Note: the PDK is modified. The flow below ran on IHP SG13G2 with a modified .lib file, in which the cells' delays, pin capacitances and power were randomly rescaled. The results are therefore not those of the original IHP SG13G2. The other PDK files (.lef, .gds, wire RC) are unchanged.

### config.mk
export PLATFORM = ihp-sg13g2
export DESIGN_NAME = stp16_chain_driver_flat
export DESIGN_NICKNAME = d
export VERILOG_FILES = /design/src/rtl/stp16_pkg.sv /design/src/rtl/stp16_chain_driver_if.sv /design/src/rtl/stp16_pwm_dimmer.sv /design/src/rtl/stp16_chain_driver.sv /design/src/flat_wrapper.sv
export SDC_FILE = /design/constraint.sdc
export NUM_CORES = 1
export LEC_CHECK = 0
export ABC_AREA = 0
export BUFFER_PORTS_ARGS = -buffer_cell sg13g2_buf_2
export CAP_MARGIN = 20
export CORE_MARGIN = 20
export CORE_UTILIZATION = 49
export DETAILED_ROUTE_END_ITERATION = 16
export LIB_FILES = /design/modified/sg13g2_stdcell_typ_1p20V_25C.lib
export PLACE_DENSITY_LB_ADDON = 0.25
export REMOVE_ABC_BUFFERS = 1
export SYNTH_ARGS = -nofsm -noshare
export SYNTH_HDL_FRONTEND = slang
export SYNTH_HIERARCHICAL = 1
export SYNTH_SLANG_ARGS = --single-unit
export TNS_END_PERCENT = 30
### constraint.sdc
create_clock -name clk -period 1.3 [get_ports clk]
set_input_delay 0 -clock clk [delete_from_list [all_inputs] [get_ports clk]]
set_output_delay 0 -clock clk [all_outputs]
set_load 0.01 [all_outputs]
### src/rtl/stp16_pkg.sv
// Shared types and constants for the STP16CPC26 chain driver.
package stp16_pkg;

  localparam int unsigned STP16_BITS = 16;

  typedef enum logic [1:0] {
    IDLE     = 2'd0,
    SHIFT_LO = 2'd1,
    SHIFT_HI = 2'd2,
    LATCH    = 2'd3
  } state_e;

endpackage

### src/rtl/stp16_chain_driver_if.sv
// Frame handshake bus between the level-meter frame generator and the chain driver.
interface stp16_chain_driver_if #(
  parameter int unsigned W        = 32,
  parameter int unsigned DIM_BITS = 8
);

  logic                i_valid;
  logic                i_ready;
  logic [W-1:0]        data;
  logic [DIM_BITS-1:0] brightness;

  modport master (output i_valid, output data, output brightness, input i_ready);
  modport slave  (input i_valid, input data, input brightness, output i_ready);

endinterface

### src/rtl/stp16_pwm_dimmer.sv
// Global-brightness PWM on the active-low output enable; duty swaps only at counter wrap
// (or immediately on the very first latch) so the LEDs never see a partial period.
module stp16_pwm_dimmer #(
  parameter int unsigned DIM_BITS = 8
) (
  input  logic                clk,
  input  logic                reset,
  input  logic                i_en,
  input  logic                i_load,
  input  logic [DIM_BITS-1:0] i_duty,
  output logic                o_noe
);

  logic [DIM_BITS-1:0] r_cnt;
  logic [DIM_BITS-1:0] r_duty;
  logic [DIM_BITS-1:0] r_pend;
  logic                w_wrap;

  assign w_wrap = (r_cnt == {DIM_BITS{1'b1}});

  always_ff @(posedge clk or posedge reset) begin
    if (reset) begin
      r_cnt  <= '0;
      r_duty <= '0;
      r_pend <= '0;
      o_noe  <= 1'b1;
    end else begin
      r_cnt <= r_cnt + DIM_BITS'(1);
      if (i_load) r_pend <= i_duty;
      if (i_load && !i_en) r_duty <= i_duty;
      else if (w_wrap)     r_duty <= r_pend;
      o_noe <= !(i_en && ((r_duty == {DIM_BITS{1'b1}}) || (r_cnt < r_duty)));
    end
  end

endmodule

### src/rtl/stp16_chain_driver.sv
// Serial driver for a daisy chain of STP16CPC26 LED sinks: shift MSB-first, latch, enable.
// Optional PWM dimming on stp16_noe is built when STP16_CHAIN_DIM_EN is defined.
module stp16_chain_driver
  import stp16_pkg::*;
#(
  parameter int unsigned NUM_DEVICES = 2,
  parameter int unsigned CLK_DIV     = 2,
  parameter int unsigned LE_CYCLES   = 1,
  parameter int unsigned DIM_BITS    = 8
) (
  input  logic                 clk,
  input  logic                 reset,
  stp16_chain_driver_if.slave  bus,
  output logic                 stp16_clk,
  output logic                 stp16_sdi,
  output logic                 stp16_le,
  output logic                 stp16_noe
);

  localparam int unsigned W       = STP16_BITS * NUM_DEVICES;
  localparam int unsigned BIT_W   = $clog2(W);
  localparam int unsigned CNT_MAX = (CLK_DIV > LE_CYCLES) ? CLK_DIV : LE_CYCLES;
  localparam int unsigned CNT_W   = (CNT_MAX > 1) ? $clog2(CNT_MAX) : 1;

  state_e           r_state, w_state_nxt;
  logic [CNT_W-1:0] r_cnt, w_cnt_nxt;
  logic [BIT_W-1:0] r_bit, w_bit_nxt;
  logic [W-1:0]     r_shift, w_shift_nxt;
  logic             r_ready;
  logic             w_accept;
  logic             w_latch_done;

  assign bus.i_ready = r_ready;

  // Next-state: one divided shift-clock phase per SHIFT_LO/SHIFT_HI visit.
  always_comb begin
    w_state_nxt  = r_state;
    w_cnt_nxt    = r_cnt;
    w_bit_nxt    = r_bit;
    w_shift_nxt  = r_shift;
    w_accept     = 1'b0;
    w_latch_done = 1'b0;
    case (r_state)
      IDLE: begin
        if (bus.i_valid) begin
          w_accept    = 1'b1;
          w_shift_nxt = bus.data;
          w_bit_nxt   = BIT_W'(W - 1);
          w_cnt_nxt   = '0;
          w_state_nxt = SHIFT_LO;
        end
      end
      SHIFT_LO: begin
        if (r_cnt == CNT_W'(CLK_DIV - 1)) begin
          w_cnt_nxt   = '0;
          w_state_nxt = SHIFT_HI;
        end else begin
          w_cnt_nxt = r_cnt + CNT_W'(1);
        end
      end
      SHIFT_HI: begin
        if (r_cnt == CNT_W'(CLK_DIV - 1)) begin
          w_cnt_nxt = '0;
          if (r_bit == '0) begin
            w_state_nxt = LATCH;
          end else begin
            w_bit_nxt   = r_bit - BIT_W'(1);
            w_shift_nxt = {r_shift[W-2:0], 1'b0};
            w_state_nxt = SHIFT_LO;
          end
        end else begin
          w_cnt_nxt = r_cnt + CNT_W'(1);
        end
      end
      LATCH: begin
        if (r_cnt == CNT_W'(LE_CYCLES - 1)) begin
          w_cnt_nxt    = '0;
          w_latch_done = 1'b1;
          w_state_nxt  = IDLE;
        end else begin
          w_cnt_nxt = r_cnt + CNT_W'(1);
        end
      end
      default: w_state_nxt = IDLE;
    endcase
  end

  // Pins are decoded from the next state so they change together with the state register.
  always_ff @(posedge clk or posedge reset) begin
    if (reset) begin
      r_state   <= IDLE;
      r_cnt     <= '0;
      r_bit     <= '0;
      r_shift   <= '0;
      r_ready   <= 1'b1;
      stp16_clk <= 1'b0;
      stp16_sdi <= 1'b0;
      stp16_le  <= 1'b0;
    end else begin
      r_state   <= w_state_nxt;
      r_cnt     <= w_cnt_nxt;
      r_bit     <= w_bit_nxt;
      r_shift   <= w_shift_nxt;
      r_ready   <= (w_state_nxt == IDLE);
      stp16_clk <= (w_state_nxt == SHIFT_HI);
      stp16_sdi <= w_shift_nxt[W-1];
      stp16_le  <= (w_state_nxt == LATCH);
    end
  end

`ifdef STP16_CHAIN_DIM_EN
  logic [DIM_BITS-1:0] r_bright_q;
  logic                r_first_latch;

  always_ff @(posedge clk or posedge reset) begin
    if (reset) begin
      r_bright_q    <= '0;
      r_first_latch <= 1'b0;
    end else begin
      if (w_accept)     r_bright_q    <= bus.brightness;
      if (w_latch_done) r_first_latch <= 1'b1;
    end
  end

  stp16_pwm_dimmer #(.DIM_BITS(DIM_BITS)) u_dimmer (
    .clk    (clk),
    .reset  (reset),
    .i_en   (r_first_latch),
    .i_load (w_latch_done),
    .i_duty (r_bright_q),
    .o_noe  (stp16_noe)
  );
`else
  logic w_unused_brightness;
  assign w_unused_brightness = ^{bus.brightness, w_accept};

  // Outputs stay blanked until the chain holds a complete, latched frame.
  always_ff @(posedge clk or posedge reset) begin
    if (reset)             stp16_noe <= 1'b1;
    else if (w_latch_done) stp16_noe <= 1'b0;
  end
`endif

endmodule

### src/flat_wrapper.sv
// flat-port wrapper written by rule: the top's interface ports become plain ports
module stp16_chain_driver_flat import stp16_pkg::*;
#(
  parameter int unsigned NUM_DEVICES = 2,
  parameter int unsigned CLK_DIV     = 2,
  parameter int unsigned LE_CYCLES   = 1,
  parameter int unsigned DIM_BITS    = 8
)
  (clk, reset, stp16_clk, stp16_sdi, stp16_le, stp16_noe, bus_i_valid, bus_data, bus_brightness, bus_i_ready);
  stp16_chain_driver_if #(.W(32), .DIM_BITS(DIM_BITS)) bus_i ();
  input  logic clk;
  input  logic reset;
  output logic stp16_clk;
  output logic stp16_sdi;
  output logic stp16_le;
  output logic stp16_noe;
  input wire logic [$bits(bus_i.i_valid)-1:0] bus_i_valid;
  input wire logic [$bits(bus_i.data)-1:0] bus_data;
  input wire logic [$bits(bus_i.brightness)-1:0] bus_brightness;
  output wire logic [$bits(bus_i.i_ready)-1:0] bus_i_ready;
  assign bus_i.i_valid = bus_i_valid;
  assign bus_i.data = bus_data;
  assign bus_i.brightness = bus_brightness;
  assign bus_i_ready = bus_i.i_ready;
  stp16_chain_driver #(.NUM_DEVICES(NUM_DEVICES), .CLK_DIV(CLK_DIV), .LE_CYCLES(LE_CYCLES), .DIM_BITS(DIM_BITS)) u_core (.clk(clk), .reset(reset), .bus(bus_i), .stp16_clk(stp16_clk), .stp16_sdi(stp16_sdi), .stp16_le(stp16_le), .stp16_noe(stp16_noe));
endmodule
### ihp-sg13g2_excerpts/config.mk
# Excerpt of ihp-sg13g2/config.mk
# A value set with ?= is a default, which the design's own settings replace.
export DONT_USE_CELLS += \
sg13g2_lgcp_1 \
sg13g2_sighold \
sg13g2_slgcp_1 \
sg13g2_dfrbp_2
export MIN_ROUTING_LAYER    ?= Metal2
export MAX_ROUTING_LAYER    ?= Metal5
### ihp-sg13g2_excerpts/tech.lef
# Excerpt of ihp-sg13g2/lef/sg13g2_tech.lef
LAYER Metal1
  TYPE ROUTING ;
  DIRECTION HORIZONTAL ;
  PITCH 0.42 ;
  WIDTH 0.16 ;
END Metal1
LAYER Metal2
  TYPE ROUTING ;
  DIRECTION VERTICAL ;
  PITCH 0.48 ;
  WIDTH 0.20 ;
END Metal2
LAYER Metal3
  TYPE ROUTING ;
  DIRECTION HORIZONTAL ;
  PITCH 0.42 ;
  WIDTH 0.20 ;
END Metal3
LAYER Metal4
  TYPE ROUTING ;
  DIRECTION VERTICAL ;
  PITCH 0.48 ;
  WIDTH 0.20 ;
END Metal4
LAYER Metal5
  TYPE ROUTING ;
  DIRECTION HORIZONTAL ;
  PITCH 0.42 ;
  WIDTH 0.20 ;
END Metal5
# Excerpt of ihp-sg13g2/lef/sg13g2_stdcell.lef
SITE CoreSite
  CLASS CORE ;
  SIZE 0.48 BY 3.78 ;
END CoreSite
### ihp-sg13g2_excerpts/setRC.tcl
# Excerpt of ihp-sg13g2/setRC.tcl
# Resistance in kohm and capacitance in pF, per um of wire. Final timing uses extracted values instead.
set_layer_rc -layer Metal2 -resistance 2.53519E-03 -capacitance 1.69121E-04
set_layer_rc -layer Metal3 -resistance 1.54329E-03 -capacitance 1.82832E-04
set_layer_rc -layer Metal4 -resistance 6.31424E-04 -capacitance 1.66454E-04
set_layer_rc -layer Metal5 -resistance 6.84051E-04 -capacitance 8.57431E-05
set_wire_rc -signal -resistance 2.07259E-03 -capacitance 1.73072E-04
set_wire_rc -clock -resistance 2.48603E-03 -capacitance 1.44812E-04
### ihp-sg13g2_excerpts/modified/cells.lib
/* Modified .lib (not the original IHP SG13G2 values) */
/* Excerpt of the modified library that the flow read. It holds, for a selection of cell families,
   the type with the most total area after synthesis of run 1. It also covers part of the worst
   setup path after layout of run 1. Some of that path's arcs have their delay table, with only the
   index points near the path's slews and loads. Where several tables fit an arc's edges, the
   slowest sets its delay; tables that set no delay on this path are left out. The other tables are
   samples, cut to their first index points. Other cells, attributes and tables are omitted. */
/* /design/modified/sg13g2_stdcell_typ_1p20V_25C.lib (modified) */
library (sg13g2_stdcell_typ_1p20V_25C) {
  delay_model : table_lookup;
  capacitive_load_unit (1,pf);
  leakage_power_unit : "1pW";
  time_unit : "1ns";
  voltage_unit : "1V";
  input_threshold_pct_fall : 50;
  input_threshold_pct_rise : 50;
  nom_voltage : 1.2;
  output_threshold_pct_fall : 50;
  output_threshold_pct_rise : 50;
  slew_lower_threshold_pct_fall : 20;
  slew_lower_threshold_pct_rise : 20;
  slew_upper_threshold_pct_fall : 80;
  slew_upper_threshold_pct_rise : 80;
  power_lut_template (POWER_7x7ds1) {
    variable_1 : input_transition_time;
    variable_2 : total_output_net_capacitance;
  }
  lu_table_template (TIMING_DELAY_7x7ds1) {
    variable_1 : input_net_transition;
    variable_2 : total_output_net_capacitance;
  }
  power_lut_template (passive_POWER_7x1ds1) {
    variable_1 : input_transition_time;
  }
  cell (sg13g2_a221oi_1) {
    area : 14.5152;
    cell_leakage_power : 307.819;
    pin (Y) {
      direction : "output";
      function : "!((A1*A2)+(B1*B2)+C1)";
      timing () {
        related_pin : "B1";
        timing_sense : negative_unate;
        timing_type : combinational;
        when : "(A1 * !A2 * B2 * !C1)";
        cell_fall (TIMING_DELAY_7x7ds1) {
          index_1 ("0.0186, 0.0966");
          index_2 ("0.001, 0.0234");
          values ( \
            "0.0680911, 0.209409", \
            "0.11508, 0.272472" \
          );
        }
      }
      internal_power () {
        related_pin : "C1";
        rise_power (POWER_7x7ds1) {
          index_1 ("0.0186, 0.0966");
          index_2 ("0.001, 0.0234");
          values ( \
            "0.00553934, 0.00600378", \
            "0.00532637, 0.00564856" \
          );
        }
      }
    }
    pin (A1) {
      direction : "input";
      capacitance : 0.00320387;
      rise_capacitance : 0.00317655;
      fall_capacitance : 0.0032312;
    }
    pin (A2) {
      direction : "input";
      capacitance : 0.00324267;
      rise_capacitance : 0.00329482;
      fall_capacitance : 0.00319053;
    }
    pin (B1) {
      direction : "input";
      capacitance : 0.00315849;
      rise_capacitance : 0.00314951;
      fall_capacitance : 0.00316748;
    }
    pin (B2) {
      direction : "input";
      capacitance : 0.00326224;
      rise_capacitance : 0.00333207;
      fall_capacitance : 0.00319242;
    }
    pin (C1) {
      direction : "input";
      capacitance : 0.00308437;
      rise_capacitance : 0.00316804;
      fall_capacitance : 0.0030007;
    }
  }
  cell (sg13g2_and2_1) {
    area : 9.072;
    cell_leakage_power : 173.389;
    pin (X) {
      direction : "output";
      function : "(A*B)";
      timing () {
        related_pin : "A";
        timing_sense : positive_unate;
        timing_type : combinational;
        cell_rise (TIMING_DELAY_7x7ds1) {
          index_1 ("0.0186, 0.0966, 0.174");
          index_2 ("0.001, 0.0234");
          values ( \
            "0.0729272, 0.14859", \
            "0.108336, 0.18507", \
            "0.131572, 0.209215" \
          );
        }
      }
    }
    pin (A) {
      direction : "input";
      capacitance : 0.00289852;
      rise_capacitance : 0.00290058;
      fall_capacitance : 0.00289644;
    }
    pin (B) {
      direction : "input";
      capacitance : 0.00289118;
      rise_capacitance : 0.00295203;
      fall_capacitance : 0.00283032;
    }
  }
  cell (sg13g2_buf_1) {
    area : 7.2576;
    pin (X) {
      direction : "output";
      function : "A";
      timing () {
        related_pin : "A";
        timing_sense : positive_unate;
        timing_type : combinational;
        cell_rise (TIMING_DELAY_7x7ds1) {
          index_1 ("0.0186, 0.0966, 0.174");
          index_2 ("0.001, 0.0234, 0.039");
          values ( \
            "0.0437368, 0.101477, 0.139824", \
            "0.0730174, 0.131321, 0.16973", \
            "0.0913334, 0.150286, 0.188622" \
          );
        }
      }
    }
    pin (A) {
      direction : "input";
      capacitance : 0.00251236;
      rise_capacitance : 0.00254493;
      fall_capacitance : 0.0024798;
    }
  }
  cell (sg13g2_buf_16) {
    area : 45.36;
    cell_leakage_power : 2078.09;
    pin (X) {
      direction : "output";
      function : "A";
    }
    pin (A) {
      direction : "input";
      capacitance : 0.0189254;
      rise_capacitance : 0.0192427;
      fall_capacitance : 0.018608;
    }
  }
  cell (sg13g2_buf_2) {
    area : 9.072;
    pin (X) {
      direction : "output";
      function : "A";
      timing () {
        related_pin : "A";
        timing_sense : positive_unate;
        timing_type : combinational;
        cell_rise (TIMING_DELAY_7x7ds1) {
          index_1 ("0.0186, 0.0966, 0.174, 0.3294");
          index_2 ("0.001, 0.0468, 0.078");
          values ( \
            "0.0493401, 0.111058, 0.149571", \
            "0.0822874, 0.144956, 0.183427", \
            "0.103605, 0.167578, 0.206107", \
            "0.134457, 0.202151, 0.240053" \
          );
        }
      }
    }
    pin (A) {
      direction : "input";
      capacitance : 0.00290738;
      rise_capacitance : 0.00295593;
      fall_capacitance : 0.00285883;
    }
  }
  cell (sg13g2_buf_8) {
    area : 23.5872;
    pin (X) {
      direction : "output";
      function : "A";
      timing () {
        related_pin : "A";
        timing_sense : positive_unate;
        timing_type : combinational;
        cell_rise (TIMING_DELAY_7x7ds1) {
          index_1 ("0.0186, 0.0966");
          index_2 ("0.001, 0.1872");
          values ( \
            "0.049166, 0.113266", \
            "0.0824371, 0.147572" \
          );
        }
      }
    }
    pin (A) {
      direction : "input";
      capacitance : 0.00950802;
      rise_capacitance : 0.00966682;
      fall_capacitance : 0.00934922;
    }
  }
  cell (sg13g2_dfrbpq_1) {
    area : 48.9888;
    cell_leakage_power : 883.193;
    pin (Q) {
      direction : "output";
      function : "IQ";
    }
    pin (CLK) {
      direction : "input";
      capacitance : 0.00315744;
      rise_capacitance : 0.00338506;
      fall_capacitance : 0.00289187;
      internal_power () {
        rise_power (passive_POWER_7x1ds1) {
          index_1 ("0.0186, 0.0966");
          values ( \
            "0.0100526, 0.00970106" \
          );
        }
      }
    }
    pin (D) {
      direction : "input";
      capacitance : 0.00161837;
      rise_capacitance : 0.00160686;
      fall_capacitance : 0.00162988;
    }
    pin (RESET_B) {
      direction : "input";
      capacitance : 0.00579879;
      rise_capacitance : 0.00581011;
      fall_capacitance : 0.00578935;
    }
    ff (IQ,IQN) {
      clear : "RESET_B'";
      clocked_on : "CLK";
      next_state : "D";
    }
  }
  cell (sg13g2_dfrbpq_2) {
    area : 50.8032;
    pin (Q) {
      direction : "output";
      function : "IQ";
      timing () {
        related_pin : "CLK";
        timing_sense : non_unate;
        timing_type : rising_edge;
        cell_fall (TIMING_DELAY_7x7ds1) {
          index_1 ("0.0186, 0.0966");
          index_2 ("0.001, 0.0468");
          values ( \
            "0.240186, 0.330003", \
            "0.294297, 0.384011" \
          );
        }
      }
    }
    pin (CLK) {
      direction : "input";
      capacitance : 0.00316813;
      rise_capacitance : 0.00339614;
      fall_capacitance : 0.00290211;
    }
    pin (D) {
      direction : "input";
      capacitance : 0.00162254;
      rise_capacitance : 0.0016112;
      fall_capacitance : 0.00163389;
    }
    pin (RESET_B) {
      direction : "input";
      capacitance : 0.00584902;
      rise_capacitance : 0.00586083;
      fall_capacitance : 0.00583918;
    }
    ff (IQ,IQN) {
      clear : "RESET_B'";
      clocked_on : "CLK";
      next_state : "D";
    }
  }
  cell (sg13g2_inv_1) {
    area : 5.4432;
    cell_leakage_power : 137.347;
    pin (Y) {
      direction : "output";
      function : "!(A)";
      timing () {
        related_pin : "A";
        timing_sense : negative_unate;
        timing_type : combinational;
        cell_rise (TIMING_DELAY_7x7ds1) {
          index_1 ("0.0186, 0.0966");
          index_2 ("0.001, 0.0234");
          values ( \
            "0.0213873, 0.0882928", \
            "0.0414267, 0.132474" \
          );
        }
      }
      internal_power () {
        related_pin : "A";
        rise_power (POWER_7x7ds1) {
          index_1 ("0.0186, 0.0966");
          index_2 ("0.001, 0.0234, 0.039");
          values ( \
            "0.00135135, 0.00173775, 0.00173244", \
            "0.00135095, 0.00152266, 0.00159088" \
          );
        }
      }
    }
    pin (A) {
      direction : "input";
      capacitance : 0.00407178;
      rise_capacitance : 0.00414526;
      fall_capacitance : 0.00399831;
    }
  }
  cell (sg13g2_mux2_1) {
    area : 18.144;
    cell_leakage_power : 495.141;
    pin (X) {
      direction : "output";
      function : "(!S*A0)+(S*A1)";
      timing () {
        related_pin : "A0";
        timing_sense : positive_unate;
        timing_type : combinational;
        cell_rise (TIMING_DELAY_7x7ds1) {
          index_1 ("0.0186, 0.0966");
          index_2 ("0.001, 0.0234");
          values ( \
            "0.118977, 0.225328", \
            "0.172459, 0.279311" \
          );
        }
      }
    }
    pin (A0) {
      direction : "input";
      capacitance : 0.00336447;
      rise_capacitance : 0.00341584;
      fall_capacitance : 0.00331308;
    }
    pin (A1) {
      direction : "input";
      capacitance : 0.00349038;
      rise_capacitance : 0.00354155;
      fall_capacitance : 0.00343921;
    }
    pin (S) {
      direction : "input";
      capacitance : 0.00611088;
      rise_capacitance : 0.00616687;
      fall_capacitance : 0.00605488;
    }
  }
  cell (sg13g2_nand2_1) {
    area : 7.2576;
    cell_leakage_power : 107.244;
    pin (Y) {
      direction : "output";
      function : "!(A*B)";
      timing () {
        related_pin : "A";
        timing_sense : negative_unate;
        timing_type : combinational;
        cell_rise (TIMING_DELAY_7x7ds1) {
          index_1 ("0.0186, 0.0966");
          index_2 ("0.001, 0.0234, 0.039");
          values ( \
            "0.0193103, 0.0738313, 0.110582", \
            "0.0371498, 0.110086, 0.148147" \
          );
        }
      }
    }
    pin (A) {
      direction : "input";
      capacitance : 0.00303023;
      rise_capacitance : 0.00307402;
      fall_capacitance : 0.00298643;
    }
    pin (B) {
      direction : "input";
      capacitance : 0.00312703;
      rise_capacitance : 0.00325083;
      fall_capacitance : 0.00300321;
    }
  }
  cell (sg13g2_nor2_1) {
    area : 7.2576;
    cell_leakage_power : 102.825;
    pin (Y) {
      direction : "output";
      function : "!(A+B)";
      timing () {
        related_pin : "A";
        timing_sense : negative_unate;
        timing_type : combinational;
        cell_rise (TIMING_DELAY_7x7ds1) {
          index_1 ("0.0186, 0.0966, 0.174");
          index_2 ("0.001, 0.0234, 0.039");
          values ( \
            "0.0469816, 0.193667, 0.29422", \
            "0.0734839, 0.228525, 0.329416", \
            "0.0878842, 0.25894, 0.361117" \
          );
        }
      }
    }
    pin (A) {
      direction : "input";
      capacitance : 0.00410492;
      rise_capacitance : 0.00406644;
      fall_capacitance : 0.00414339;
    }
    pin (B) {
      direction : "input";
      capacitance : 0.00394073;
      rise_capacitance : 0.00404024;
      fall_capacitance : 0.00384121;
    }
  }
  cell (sg13g2_o21ai_1) {
    area : 9.072;
    cell_leakage_power : 138.038;
    pin (Y) {
      direction : "output";
      function : "!((A1+A2)*B1)";
      timing () {
        related_pin : "A2";
        timing_sense : negative_unate;
        timing_type : combinational;
        cell_rise (TIMING_DELAY_7x7ds1) {
          index_1 ("0.0186, 0.0966");
          index_2 ("0.001, 0.0234, 0.039");
          values ( \
            "0.0590686, 0.218528, 0.326973", \
            "0.0887764, 0.254512, 0.363313" \
          );
        }
      }
    }
    pin (A1) {
      direction : "input";
      capacitance : 0.00421444;
      rise_capacitance : 0.00433023;
      fall_capacitance : 0.00409865;
    }
    pin (A2) {
      direction : "input";
      capacitance : 0.00417575;
      rise_capacitance : 0.00440942;
      fall_capacitance : 0.00394207;
    }
    pin (B1) {
      direction : "input";
      capacitance : 0.00401204;
      rise_capacitance : 0.00412453;
      fall_capacitance : 0.00389955;
    }
  }
  cell (sg13g2_or3_2) {
    area : 14.5152;
    cell_leakage_power : 224.908;
    pin (X) {
      direction : "output";
      function : "(A+B+C)";
      timing () {
        related_pin : "B";
        timing_sense : positive_unate;
        timing_type : combinational;
        cell_fall (TIMING_DELAY_7x7ds1) {
          index_1 ("0.0186, 0.0966");
          index_2 ("0.001, 0.0468");
          values ( \
            "0.207683, 0.324091", \
            "0.244416, 0.361244" \
          );
        }
      }
    }
    pin (A) {
      direction : "input";
      capacitance : 0.00361997;
      rise_capacitance : 0.00363157;
      fall_capacitance : 0.00360835;
    }
    pin (B) {
      direction : "input";
      capacitance : 0.00353016;
      rise_capacitance : 0.00357886;
      fall_capacitance : 0.00348145;
    }
    pin (C) {
      direction : "input";
      capacitance : 0.00335539;
      rise_capacitance : 0.003493;
      fall_capacitance : 0.00321779;
    }
  }
}
(results with the modified .lib)
# --- The excerpt's cells in the synthesized netlist of run 1 ---
synth_cell_usage:
  columns: ["cell", "n", "total_area_um2"]
  rows:
  - ["dfrbpq_1", 44, 2155.5]
  - ["a221oi_1", 31, 450.0]
  - ["inv_1", 68, 370.1]
  - ["nor2_1", 40, 290.3]
  - ["buf_16", 3, 136.1]
  - ["o21ai_1", 9, 81.6]
  - ["buf_1", 5, 36.3]
  - ["buf_2", 3, 27.2]
  - ["buf_8", 1, 23.6]
  - ["nand2_1", 3, 21.8]
  - ["and2_1", 2, 18.1]
  - ["mux2_1", 1, 18.1]
  - ["or3_2", 1, 14.5]
  - ["other types (16)", 29, 317.5]
  - ["all cells", 240, 3960.8]

# --- Cell delays on the worst setup path of the routed design of run 1 ---
# With extracted wires. A load is pins plus wire; the timer also models wire resistance, so a delay can differ from the table's value at that load.
layout_path_start:
  path_type: "register -> register"
  launch_clk_at_ns: 0.2051
layout_arcs:
  columns: ["cell", "pins", "edges", "input_wire_delay_ns", "input_slew_ns", "output_load_pF", "cell_delay_ns"]
  rows:
  - ["dfrbpq_2", "CLK -> Q", "rise -> fall", 0.0000, 0.0432, 0.0095, 0.2738]
  - ["or3_2", "B -> X", "fall -> fall", 0.0001, 0.0409, 0.0097, 0.2403]
  - ["o21ai_1", "A2 -> Y", "fall -> rise", 0.0001, 0.0643, 0.0041, 0.0991]
  - ["a21o_2", "A1 -> X", "rise -> rise", 0.0000, 0.0822, 0.0262, 0.2382]
  - ["buf_2", "A -> X", "rise -> rise", 0.0004, 0.1025, 0.0163, 0.1048]
  - ["buf_8", "A -> X", "rise -> rise", 0.0003, 0.0404, 0.0329, 0.0694]
  - ["buf_1", "A -> X", "rise -> rise", 0.0003, 0.0262, 0.0051, 0.0572]
  - ["a221oi_1", "B1 -> Y", "rise -> fall", 0.0001, 0.0268, 0.0028, 0.0842]
layout_path_end:
  t_arrival_ns: 1.3734
  t_required_ns: 1.3019
  setup_slack_ns: -0.0715

(results with the modified .lib)
==> results.py, run 1 <==
metrics = {
    "outcome": {
        "status": "complete, but fails checks",
        "violations": "setup timing",
    },
    "sta": {
        "relSlewSlack_pct": 90.77,
        "maxSlewViolCount": 0,
        "holdWs_ns": 0.01546,
        "setup_ws_ns": -0.07154,
        "worst_slew_pin_slew_ns": 0.2314,
        "rsz0062_at_grt": "yes",
        "period_share_pct": 105.5,
        "clock.fmax_mhz": 729.1,
        "finalHoldViolCount": 0,
        "fin_crit_ns": 1.372,
        "setup_violations": 22,
        "drv_fanout": 0,
        "skew_ns": 0.004491,
    },
    "setup_path": {
        "crit_path_top_delay_cell": "dfrbpq_2",
        "r2r_cells": 7,
        "max_stage_delay_ns": 0.27,
        "crit_chain": "or3_2 > o21ai_1 > a21o_2 > buf_2 > buf_8 > buf_1 > a221oi_1",
        "reg2reg_setup_slack_ns": -0.07,
        "cp.required_ns": 1.30,
        "worstPathArrival_ns": 1.37,
        "r2r-start": "u_core/r_bit[2]",
        "r2r_end": "u_core/r_shift[13]",
        "crit_buf_inv": 3,
        "endpoint_kind": "flip-flop",
        "path_class": "reg -> reg",
        "path_depth": 7,
        "cp_top_family": "compound AO/OA/AOI/OAI gates",
        "cp_max_fo": 7,
        "start_kind": "flip-flop",
    },
    "clocking": {
        "clk_latency_ns": 0.21,
        "cts_tree": "done",
        "cts-root-buf": "buf_4",
        "clock_path_buffers": 2,
        "cts_buffers": 9,
        "htree_levels": 3,
        "postCtsHoldBufs": 0,
        "path_clk_slew_ns": 0.04,
        "cts_sinks": 44,
    },
    "pwr": {
        "power_frac_seq_pct": 63.6,
        "p_per_area_nw_per_um2": 529.4,
        "switching_share_pct": 15.11,
        "p_switching_mw": 0.3914,
        "power_mw": 2.591,
        "p_int_mw": 2.199,
        "leakage_nw": 272.1,
        "power_frac_comb_pct": 4.9,
        "ir_drop_v": 0.002505,
        "power.clock.fraction_pct": 31.5,
    },
    "routing": {
        "drt-wirelength-per-cell_um": 20.76,
        "via_count": 1843,
        "drc_errors": 0,
        "antenna_left": 0,
        "dr.first_iter.drc_count": 133,
        "drt-vias-per-instance": 5.585,
        "firstDrtPassIters": 4,
        "wl_mm": 6.852,
    },
    "finish": {
        "multi_input_comb_area_um2": 1216,
        "final_cell_area_um2": 4893,
        "drive_gt1_share_pct": 27.88,
        "area_growth_pct": 23.55,
        "instances_no_fill": 330,
        "final-seq-area_um2": 2159,
        "fillers": 418,
        "postLayoutCoreUtil_pct": 63.04,
        "fin_nets": 371,
        "antenna_cells": 0,
    },
    "floorplan": {
        "io-pin-count": 48,
        "rows": 23,
        "die_area_um2": 16880,
        "core_um2": 7762,
        "die_h_um": 129.9,
        "initial_utilization_pct": 51.03,
        "taps": 0,
        "fp.dieW_um": 129.9,
    },
    "grt": {
        "grtUsagemetal4_pct": 0,
        "antenna_found_initial": 0,
        "grt_pass1_vias": 1913,
        "grt_use_metal3_pct": 8.656,
        "busiest_layer": "Metal2",
        "grt_max_degree": 9,
        "grt-ovfl-total": 0,
        "grt_pass1_wl_mm": 10.97,
        "grt_usage_pct": 5.693,
        "gr-usage-metal2_pct": 14.95,
    },
    "flow_run": {
        "maxCapViolations": 0,
    },
    "placed_design": {
        "place_inst": 306,
        "postPlaceCellArea_um2": 4445,
        "port_buffers": 39,
        "dp_hpwl_mm": 5.017,
        "place_congestion": 0.4946,
    },
    "yosys": {
        "ys_seq_area_share_pct": 54.42,
        "syn_area_um2": 3961,
        "yosys.area.top_type": "dfrbpq_1",
        "synthDistinctLibCells": 29,
        "ys_seq_elements": 44,
        "ys.flop_type": "dfrbpq_1",
        "yosysWarnings": 4,
        "syn_inst": 240,
        "yosys.area.top_type_share_pct": 54.42,
        "syn_area_per_cell_um2": 16.50,
        "synth_top_cells_by_area": "dfrbpq_1, a221oi_1, inv_1",
    },
    "hold_path": {
        "hold_end": "u_core/r_shift[5]",
        "hold_class": "in -> reg",
        "hp-start": "bus_data[5]",
        "holdPathStages": 3,
    },
}
cells by family (layout without fill, tap and decap cells):
group                  Yosys count  count (layout)  share of synthesized area [%]
buffers and inverters           82             172                          15.71
and+or+nand+nor                 62              62                          12.78
AOI/OAI and AO/OA               51              51                          16.63
DFF                             44              44                          54.42
muxes                            1               1                         0.4581
area by class of cell:
cell class	count	share of cell area, %
Sequential cell	44	44.12
Clock buffer	13	3.411
Inverter	68	7.564
Timing Repair Buffer	91	20.06
Multi-Input combinational cell	114	24.84
layer usage:
metal   routed length, um  vias up  share of wire [%]
Metal5                  0        -                  0
Metal4                 97        0                1.4
Metal3               2909       24                 42
Metal2               3846      826                 56
Metal1                  -      993                  -
cells in the final DEF (no fill, tap or decap), drive strengths merged, types with 5 or more instances in the layout:
cell type / Yosys / routed
nor3: 5 / 5
inv: 68 / 68
buf: 14 / 104
nor2: 42 / 42
a21o: 5 / 5
a221oi: 31 / 31
dfrbpq: 44 / 44
a21oi: 5 / 5
o21ai: 9 / 9
timing repair:
item,CTS,global route
endpoints found under the setup margin,30,35
resized for setup,10,19
pin swaps,7,11
setup buffers,7,5
synth_stat cells, types with 3 or more instances:
| master | instances |
|---|---|
| buf_16 | 3 |
| a21oi_1 | 4 |
| nor2_1 | 40 |
| a21o_1 | 4 |
| a221oi_1 | 31 |
| buf_2 | 3 |
| o21ai_1 | 9 |
| dfrbpq_1 | 44 |
| nand2_1 | 3 |
| buf_1 | 5 |
| nor3_1 | 5 |
| inv_1 | 68 |
metrics by stage:
step	worst slack [ns]	setup TNS [ns]
floorplan	-0.5172	-16.48
global placement	-0.05576	-0.5694
detailed placement	-0.1024	-1.590
CTS	-0.05504	-0.4418
global route	-0.1306	-2.264
finish	-0.07154	-0.5565
worst max-delay path by stage:
stage	endpoint	from
2_1_floorplan	u_core/r_shift[10]	u_core/r_state[0]
5_1_grt	u_core/r_shift[15]	u_core/r_bit[4]
3_5_place_dp	u_core/r_shift[0]	u_core/r_bit[2]
6_report	u_core/r_shift[13]	u_core/r_bit[2]
4_1_cts	u_core/r_shift[6]	u_core/r_bit[3]
3_3_place_gp	u_core/r_shift[7]	u_core/r_bit[2]
worst min-delay path: stages:
cell,delay [ns]
buf_2,0.05
inv_1,0.03
a221oi_1,0.09
flip-flops by register name, summed over array words and instances, names as in the netlist:
name                flops
u_core/bus.i_ready      1
u_core/r_bit            5
u_core/r_cnt            1
u_core/r_shift         32
u_core/r_state          2
u_core/stp16_clk        1
u_core/stp16_le         1
u_core/stp16_noe        1
power by group through the flow:
stage	logic, mW	registers [mW]	clock network (mW)
final	0.126	1.65	0.817
after global placement	0.124	1.66	0
after detailed placement	0.125	1.66	0
after floorplan	0.0496	1.66	0
after CTS	0.127	1.65	0.836
after global routing	0.138	1.65	0.892
(Power assumes the default switching activity.)
==> run 2, diff against run 1 <==
- SETUP_SLACK_MARGIN: default -> 0.5
(results with the modified .lib)
==> results.py, run 2 (synthesized netlist as in run 1, its figures left out) <==
metrics = {
    "clocking": {
        "cts_buffers": 9,
        "path_clk_slew_ns": 0.04,
        "htree_levels": 3,
        "clk_latency_ns": 0.20,
        "cts_tree": "done",
        "cts_sinks": 44,
        "clock_path_buffers": 2,
        "cts-root-buf": "buf_4",
    },
    "finish": {
        "layout_commonest_cell": "inv_1",
        "regMostFlops": "u_core/r_shift",
        "area_growth_pct": 30.51,
        "instances_no_fill": 335,
        "layout_common_cells": "inv_1, buf_2, dfrbpq_1",
        "largest_register_ffs": 32,
        "antenna_cells": 0,
        "fillers": 383,
        "drive_gt1_share_pct": 35.52,
        "postLayoutCoreUtil_pct": 66.60,
        "fin_nets": 376,
        "top_regs": "u_core/r_shift (32), u_core/r_bit (5), u_core/r_state (2)",
    },
    "setup_path": {
        "path_class": "reg -> reg",
        "start_kind": "flip-flop",
        "cp_max_fo": 7,
        "max_stage_delay_ns": 0.27,
        "worstPathArrival_ns": 1.37,
        "r2r_end": "u_core/r_shift[10]",
        "endpoint_kind": "flip-flop",
        "crit_chain": "or3_2 > o21ai_1 > a21o_2 > buf_2 > buf_8 > buf_1 > a221oi_1",
        "cp.required_ns": 1.30,
        "r2r-start": "u_core/r_bit[2]",
        "r2r_cells": 7,
        "reg2reg_setup_slack_ns": -0.06,
        "crit_path_top_delay_cell": "dfrbpq_2",
    },
    "grt": {
        "grt_pass1_wl_mm": 11.20,
        "grtUsagemetal4_pct": 0,
        "antenna_found_initial": 0,
        "busiest_layer": "Metal2",
        "gr-usage-metal2_pct": 15.34,
        "grt-ovfl-total": 0,
        "grt_usage_pct": 5.811,
        "grt_max_degree": 9,
        "grt_pass1_vias": 1927,
        "grt_use_metal3_pct": 8.779,
    },
    "sta": {
        "skew_ns": 0.005426,
        "rsz0062_at_grt": "yes",
        "maxSlewViolCount": 0,
        "period_share_pct": 104.9,
        "relSlewSlack_pct": 90.95,
        "setup_violations": 16,
        "fin_crit_ns": 1.364,
        "setup_ws_ns": -0.06363,
        "worst_slew_pin_slew_ns": 0.2269,
        "finalHoldViolCount": 0,
        "tns_ns": -0.3598,
        "drv_fanout": 0,
        "clock.fmax_mhz": 733.3,
    },
    "pwr": {
        "p_switching_mw": 0.3911,
        "power_frac_comb_pct": 5.0,
        "leakage_nw": 266.3,
        "power_mw": 2.595,
        "power_frac_seq_pct": 63.6,
        "power.clock.fraction_pct": 31.4,
        "p_int_mw": 2.203,
        "switching_share_pct": 15.08,
        "p_per_area_nw_per_um2": 501.9,
        "ir_drop_v": 0.003706,
    },
    "routing": {
        "wl_mm": 7.049,
        "firstDrtPassIters": 4,
        "drt-vias-per-instance": 5.564,
        "via_count": 1864,
        "dr.first_iter.drc_count": 106,
        "drc_errors": 0,
        "antenna_left": 0,
        "drt-wirelength-per-cell_um": 21.04,
    },
    "hold_path": {
        "hold_end": "u_core/r_shift[3]",
        "holdPathStages": 3,
        "hold_class": "in -> reg",
        "hp-start": "bus_data[3]",
    },
    "floorplan": {
        "fp.dieW_um": 129.9,
        "die_area_um2": 16880,
        "taps": 0,
        "initial_utilization_pct": 51.03,
        "die_h_um": 129.9,
        "core_um2": 7762,
        "rows": 23,
        "io-pin-count": 48,
    },
    "outcome": {
        "violations": "setup timing",
        "status": "complete, but fails checks",
    },
    "placed_design": {
        "port_buffers": 39,
        "place_congestion": 0.4946,
        "dp_hpwl_mm": 5.017,
        "place_inst": 306,
    },
    "flow_run": {
        "maxCapViolations": 0,
    },
}
[run 2: cell type report]
type                    instances  area (um2)  share of cell area [%]
flip-flops and latches         44        2163                   41.84
multi-input cells             114        1276                   24.68
clock buffers                  13       166.9                   3.229
repair buffers                 96        1181                   22.85
inverters                      68       382.8                   7.406
[run 2: power groups by stage]
stage	Sequential, mW	Combinational (mW)	Clock (mW)
CTS	1.65	0.128	0.836
finish	1.65	0.130	0.815
floorplan	1.66	0.0496	0
global route	1.65	0.142	0.887
global placement	1.66	0.124	0
detailed placement	1.66	0.125	0
[run 2: how the worst max path moves through the flow]
stage | from | end | slack (ns)
floorplan | u_core/r_state[0] | u_core/r_shift[10] | -0.52
global placement | u_core/r_bit[2] | u_core/r_shift[7] | -0.06
detailed placement | u_core/r_bit[2] | u_core/r_shift[0] | -0.10
CTS | u_core/r_bit[3] | u_core/r_shift[6] | -0.05
global route | u_core/r_bit[2] | u_core/r_shift[15] | -0.13
finish | u_core/r_bit[2] | u_core/r_shift[10] | -0.06
[run 2: critical path, delay by kind of cell, from the launching register on]
family | cells | cell delay (ns)
DFF | 1 | 0.27
buffers and inverters | 3 | 0.23
AOI/OAI and AO/OA | 3 | 0.42
and+or+nand+nor | 1 | 0.24
[run 2: what timing repair did]
item,in CTS,in global routing
hold buffers,0,1
endpoints found under the setup margin,44,44
hold endpoints to repair,0,1
pin swaps,22,22
resized for setup,41,27
setup buffers,7,8
[run 2: layer usage]
metal	wire (um)	vias up
Metal1	-	1005
Metal2	3913	824
Metal3	2941	35
Metal4	194	0
Metal5	0	-
[run 2: stage by stage]
step	area [um2]	setup slack [ns]	hold WS, ns
finish	5169	-0.06363	0.01827
global route	5169	-0.1299	0.006054
CTS	4855	-0.05490	0.008671
detailed placement	4445	-0.1024	0.2354
global placement	4445	-0.05576	0.2268
floorplan	3709	-0.5172	0.1619
